<file path="src/rtl/fetch_prefetch_unit_pkg.sv">
// Shared definitions for the instruction-fetch front end: CPU-wide default
// widths and the fetch controller state encodings.
package fetch_prefetch_unit_pkg;

    localparam int DEF_BITS_DATA = 32;
    localparam int DEF_BITS_ADDR = 16;

    localparam logic S_RUN  = 1'b0;
    localparam logic S_HALT = 1'b1;

endpackage

</file>
<file path="src/rtl/prefetch_fifo.sv">
// Synchronous FIFO holding fetched {ir_pc, ir} entries; flush overrides push/pop.
// DEPTH must be a power of two so the pointers wrap naturally.
module prefetch_fifo #(
    parameter int WIDTH = 48,
    parameter int DEPTH = 4
) (
    input  logic                     clk,
    input  logic                     reset,
    input  logic                     push,
    input  logic [WIDTH-1:0]         push_data,
    input  logic                     pop,
    input  logic                     flush,
    output logic [$clog2(DEPTH):0]   count,
    output logic [WIDTH-1:0]         head
);

    localparam int PW = $clog2(DEPTH);

    logic [WIDTH-1:0] mem_q [DEPTH];
    logic [PW-1:0]    rd_ptr_q;
    logic [PW-1:0]    wr_ptr_q;
    logic [PW:0]      count_q;

    // NOTE: sequential state uses non-blocking assignments so every register samples pre-edge values.
    always_ff @(posedge clk) begin
        if (reset || flush) begin
            rd_ptr_q <= '0;
            wr_ptr_q <= '0;
            count_q  <= '0;
        end else begin
            if (push) wr_ptr_q <= wr_ptr_q + 1'b1;
            if (pop)  rd_ptr_q <= rd_ptr_q + 1'b1;
            case ({push, pop})
                2'b10:   count_q <= count_q + 1'b1;
                2'b01:   count_q <= count_q - 1'b1;
                default: ;
            endcase
        end
    end

    // NOTE: storage is deliberately not reset; consumers must qualify head with count.
    always_ff @(posedge clk) begin
        if (push && !flush) mem_q[wr_ptr_q] <= push_data;
    end

    assign count = count_q;
    assign head  = mem_q[rd_ptr_q];

    a_no_overflow: assert property (@(posedge clk) disable iff (reset)
        !(push && !pop && !flush && count_q == (PW+1)'(DEPTH)));

endmodule

</file>
<file path="src/rtl/fetch_prefetch_unit.sv">
// Instruction prefetcher: issues sequential memory reads, buffers returned words
// with their addresses and hands them to decode over a valid/ready handshake.
module fetch_prefetch_unit
    import fetch_prefetch_unit_pkg::*;
#(
    parameter int                   BITS_DATA = DEF_BITS_DATA,
    parameter int                   BITS_ADDR = DEF_BITS_ADDR,
    parameter int                   DEPTH     = 4,
    parameter logic [BITS_ADDR-1:0] RESET_PC  = '0
) (
    input  logic                 clk,
    input  logic                 reset,
    output logic [BITS_ADDR-1:0] MAR,
    output logic                 mem_req,
    input  logic                 mem_grant,
    input  logic [BITS_DATA-1:0] MBR_R,
    input  logic                 redirect,
    input  logic [BITS_ADDR-1:0] redirect_pc,
    input  logic                 halt,
    output logic                 ir_valid,
    output logic [BITS_DATA-1:0] ir,
    output logic [BITS_ADDR-1:0] ir_pc,
    input  logic                 ir_ready
);

    localparam int CW = $clog2(DEPTH) + 1;
    localparam int OW = CW + 2;
    localparam int EW = BITS_ADDR + BITS_DATA;

    logic                 state_q, state_d;
    logic [BITS_ADDR-1:0] fetch_pc_q, fetch_pc_d;
    logic [BITS_ADDR-1:0] mar_q, mar_d;
    logic                 mem_req_q, mem_req_d;
    logic                 pending_q, squash_q;
    logic [BITS_ADDR-1:0] pend_addr_q;

    logic          accepted, held, push, pop, has_room;
    logic [CW-1:0] count;
    logic [EW-1:0] head;
    logic [OW-1:0] occupancy;

    assign accepted = mem_req_q & mem_grant;
    assign held     = mem_req_q & ~mem_grant;
    assign push     = pending_q & ~squash_q;
    assign pop      = ir_valid & ir_ready;

    // Pops are ignored here: a slot is only promised once it is already free.
    assign occupancy = OW'(count) + OW'(pending_q) + OW'(mem_req_q);
    assign has_room  = occupancy < OW'(DEPTH);

    // NOTE: every always_comb output gets a default first so no path infers a latch.
    always_comb begin
        state_d    = state_q;
        fetch_pc_d = fetch_pc_q;
        mar_d      = mar_q;
        mem_req_d  = mem_req_q;

        case (state_q)
            S_RUN:   if (halt)  state_d = S_HALT;
            default: if (!halt) state_d = S_RUN;
        endcase

        if (redirect) begin
            fetch_pc_d = redirect_pc;
            mem_req_d  = 1'b0;
            if (state_d == S_RUN) begin
                mem_req_d  = 1'b1;
                mar_d      = redirect_pc;
                fetch_pc_d = redirect_pc + 1'b1;
            end
        end else if (!held) begin
            mem_req_d = 1'b0;
            if (state_d == S_RUN && has_room) begin
                mem_req_d  = 1'b1;
                mar_d      = fetch_pc_q;
                fetch_pc_d = fetch_pc_q + 1'b1;
            end
        end
    end

    always_ff @(posedge clk) begin
        if (reset) begin
            state_q     <= S_RUN;
            fetch_pc_q  <= RESET_PC;
            mar_q       <= '0;
            mem_req_q   <= 1'b0;
            pending_q   <= 1'b0;
            squash_q    <= 1'b0;
            pend_addr_q <= '0;
        end else begin
            state_q     <= state_d;
            fetch_pc_q  <= fetch_pc_d;
            mar_q       <= mar_d;
            mem_req_q   <= mem_req_d;
            pending_q   <= accepted;
            squash_q    <= redirect & accepted;
            pend_addr_q <= mar_q;
        end
    end

    prefetch_fifo #(
        .WIDTH (EW),
        .DEPTH (DEPTH)
    ) u_fifo (
        .clk       (clk),
        .reset     (reset),
        .push      (push),
        .push_data ({pend_addr_q, MBR_R}),
        .pop       (pop),
        .flush     (redirect),
        .count     (count),
        .head      (head)
    );

    assign MAR           = mar_q;
    assign mem_req       = mem_req_q;
    assign ir_valid      = count != '0;
    assign {ir_pc, ir}   = ir_valid ? head : '0;

endmodule

</file>
<file path="config.mk">
export PLATFORM = ihp-sg13g2
export DESIGN_NAME = fetch_prefetch_unit
export DESIGN_NICKNAME = d
export VERILOG_FILES = /design/src/rtl/fetch_prefetch_unit_pkg.sv /design/src/rtl/prefetch_fifo.sv /design/src/rtl/fetch_prefetch_unit.sv
export SDC_FILE = /design/constraint.sdc
export NUM_CORES = 1
export LEC_CHECK = 0
export ABC_AREA = 0
export BUFFER_PORTS_ARGS = -buffer_cell sg13g2_buf_4
export CAP_MARGIN = 20
export CORE_MARGIN = 25
export CORE_UTILIZATION = 52
export CTS_CLUSTER_SIZE = 8
export DETAILED_ROUTE_END_ITERATION = 7
export PLACE_DENSITY = 0.81
export SETUP_SLACK_MARGIN = 0.4
export SLEW_MARGIN = 10
export SYNTH_ARGS = -nofsm -noshare
export SYNTH_HDL_FRONTEND = slang
export SYNTH_SLANG_ARGS = --single-unit
export TNS_END_PERCENT = 1
</file>
<file path="constraint.sdc">
create_clock -name clk -period 2.6 [get_ports clk]
set_input_delay 0.13 -clock clk [delete_from_list [all_inputs] [get_ports clk]]
set_output_delay 0.13 -clock clk [all_outputs]
set_load 0.005 [all_outputs]
</file>
==> key figures <==
STA
  • Fin crit share: 0.691
  • RSZ-0062 raised after global routing: false
  • Max-fanout violation count: 0
  • Slew @ Worst Pin: 0.477 ns
  • Worst hold margin: about 0.043 ns
  • Final Critical Period: between 1.5 and 2 ns
  • Max Freq: between 0.5 and 0.6 GHz
  • Setup ws final: between 0.8 and 0.9 ns
  • Worst Skew: 0.00574 ns
  • Final setup TNS: 0 ns
  • # setup viols final: 0
  • Final Slew Violations: 0
  • Final Hold Viols: 0
  • Worst slew margin: 0.810

Floorplanning
  • Cell row count: between 50 and 60
  • I/O pins: 120
  • DIE AREA: 64900 sq um
  • Initial core utilization: 0.534
  • Die Wd: about 250 um
  • Die Y: about 250 um
  • Tap cells: 0
  • Area of the core: around 40000 sq um

Clock tree
  • Number of setup buffers added after CTS: 0
  • CTS buffer count: ~40
  • Cts repair resizes: 0
  • H-tree levels: 3
  • Clk root buf: buf_8
  • Hold Buf Count CTS: 1
  • Worst-skew pair later-pin latency: about 0.29 ns
  • Clock sinks: 252
  • TritonCTS clock tree: done
  • CTS Buffer Depth: 3
  • CTS clk-pin slew, worst paths: ~0.02 ns

Synth
  • Synthesized area: roughly 22000 sq um
  • Yosys cell types: 40
  • Post-synthesis sequential area ratio: 0.566
  • Syn_area_per_cell: approximately 25 sq um
  • Top_reg_cell synth: dfrbpq_1
  • Synth Register Bits: ~250
  • Yosys warning count: 1
  • Cells after Synth: between 800 and 900

GRT
  • Initial antenna violation count: 0
  • Vias in the first global route: between 8000 and 9000
  • First-pass GRT wire length: around 57 mm
  • Largest net degree at the start of global routing: 9
  • Total gr overflow: 0
  • All-Layer GR Usage: 0.0746

Routing
  • Avg WL per Cell: about 28 um
  • Metal2 WL: ~20 mm
  • Number of remaining DRC errors: 0
  • Final WL: between 30 and 40 mm
  • Vias/cell: 5.61
  • Drt pass-1 iters: 4
  • Remaining antenna violation count: 0
  • WL Metal4: between 200 and 250 um
  • Routed wl Metal3: 16.4 mm
  • Via Count: approximately 7300
  • Top Layer Used: Metal4
  • Initial DRC count: roughly 300

Placement
  • Setup slack at placement: roughly 1 ns
  • I/O Buffers: approximately 120
  • Final HPWL DP: about 28 mm
  • Final RePlAce weighted congestion: just over 0.5
  • Placed Area: ~25000 sq um

Layout
  • Fraction of layout cells with a size suffix above 1: 0.145
  • Synth-to-layout area growth: 22.9%
  • Final nets: ~1400
  • # diodes: 0
  • Fin area: approximately 27000 sq um
  • Fillcell total: 1835

Run status
  • Outcome: completed

Worst hold path
  • Hold Path Class: in -> reg
  • Hold Path Depth: 2

Setup path
  • Setup crit end kind: output pin
  • Crit Path Max Fanout: 8
  • WS Path Type: reg -> out
  • Crit start category: flip-flop
  • R2R depth: 5
  • Arr. time, crit path: approximately 1.7 ns
  • Crit path required time: ~2.5 ns

Power
  • Pwr dens: approximately 350 nW/um^2
  • Power, Total: a little over 9 mW
  • Leakage power: between 1000 and 1500 nW
  • Max VDD drop: about 5000 uV

Run
  • # Max-Cap Violations: 0
flip-flops by register name (all words and copies together), names as in the netlist, named ones only:
signal           cells
u_fifo.mem_q       192
MAR                 16
fetch_pc_q          16
pend_addr_q         16
u_fifo.count         3
u_fifo.rd_ptr_q      2
u_fifo.wr_ptr_q      2
mem_req              1
pending_q            1
squash_q             1
layout make-up:
type,count,area (sq um),share of cell area
clock buffer,41,1660,0.0621
clock inverter,1,10.9,0.000406
inverter,10,56.2,0.00210
multi-input combinational,549,8540,0.318
sequential,252,12300,0.461
tie,252,1830,0.0682
timing repair buffer,199,2370,0.0883
layer usage:
layer | vias to the layer above | track usage
Metal4 | 0 | 0.000599
Metal3 | 63 | 0.122
Metal5 | - | 0
Metal2 | 3259 | 0.181
Metal1 | 3992 | -
cells in the mapped netlist (all sizes together), types with 2 or more instances:
cell type / number / area share
and3: 6 / 0.0035
or2: 4 / 0.0017
nor2: 24 / 0.0082
a21oi: 28 / 0.012
nor2b: 23 / 0.0097
or3: 5 / 0.0032
inv: 10 / 0.0026
nand3b: 2 / 0.0012
buf: 73 / 0.039
o21ai: 14 / 0.0058
nand4: 17 / 0.0085
nand2: 40 / 0.013
nor3: 10 / 0.0045
dfrbpq: 252 / 0.57
nand3: 17 / 0.0071
mux2: 216 / 0.18
nor4: 7 / 0.0060
xor2: 13 / 0.0087
and2: 55 / 0.023
xnor2: 10 / 0.0067
mux4: 48 / 0.084
nand2b: 5 / 0.0021
power breakdown:
part / switching, mW / total (mW) / internal (mW)
Combinational: 0.199 / 0.509 / 0.310
Clock: 1.09 / 3.13 / 2.04
Sequential: 0.0876 / 5.62 / 5.53
Total: 1.38 / 9.26 / 7.88
kinds of logic (layout without fill, tap and decap cells):
| logic type | count (synthesis) | count (layout) | synth area share |
|---|---|---|---|
| other | 1 | 252 | 0.000333 |
| muxes | 264 | 264 | 0.264 |
| buffers and inverters | 83 | 251 | 0.0420 |
| DFF | 252 | 252 | 0.566 |
| AOI/OAI and AO/OA | 45 | 45 | 0.0195 |
| xor gates and xnor gates | 23 | 23 | 0.0153 |
| and+or+nand+nor | 217 | 217 | 0.0931 |
worst paths after layout:
path	startpoint	endpoint	slack, ns
setup / recovery	flip-flop	ir[18]	0.80
hold / removal	MBR_R[19]	u_fifo.mem_q[3][19]	0.04
setup reg to reg	pending_q	u_fifo.mem_q[3][47]	1.01
hold reg to reg	MAR[9]	pend_addr_q[9]	0.29
critical path, cell delays in order, from the launching register on:
cell	delay, ns
dfrbpq_1	0.37
buf_2	0.28
buf_2	0.27
mux4_1	0.29
and2_1	0.09
buf_4	0.07
metrics by stage:
step / util / instances
finish: 0.656 / 1304
global route: 0.656 / 1304
CTS: 0.655 / 1302
detailed placement: 0.614 / 1259
global placement: 0.614 / 1259
floorplan: - / 1136
layout by cell type (no fill, tap or decap), types with 2 or more instances in the layout:
cell type,n
xnor2_1,10
mux4_1,48
mux2_1,216
buf_1,63
a21oi_1,27
or3_2,3
buf_16,32
or2_1,3
and2_1,55
nor2_1,23
inv_1,9
nor2b_1,22
dlygate4sd3_1,3
tiehi,252
nor3_1,9
or3_1,2
nand2b_1,5
xor2_1,13
buf_2,13
buf_4,120
o21ai_1,14
dfrbpq_1,252
nand3_1,17
nand2_1,40
buf_8,9
nand4_1,17
nand3b_1,2
and3_1,6
nor4_1,2
nor4_2,5
Note: power is estimated with default switching activity, not from simulation.
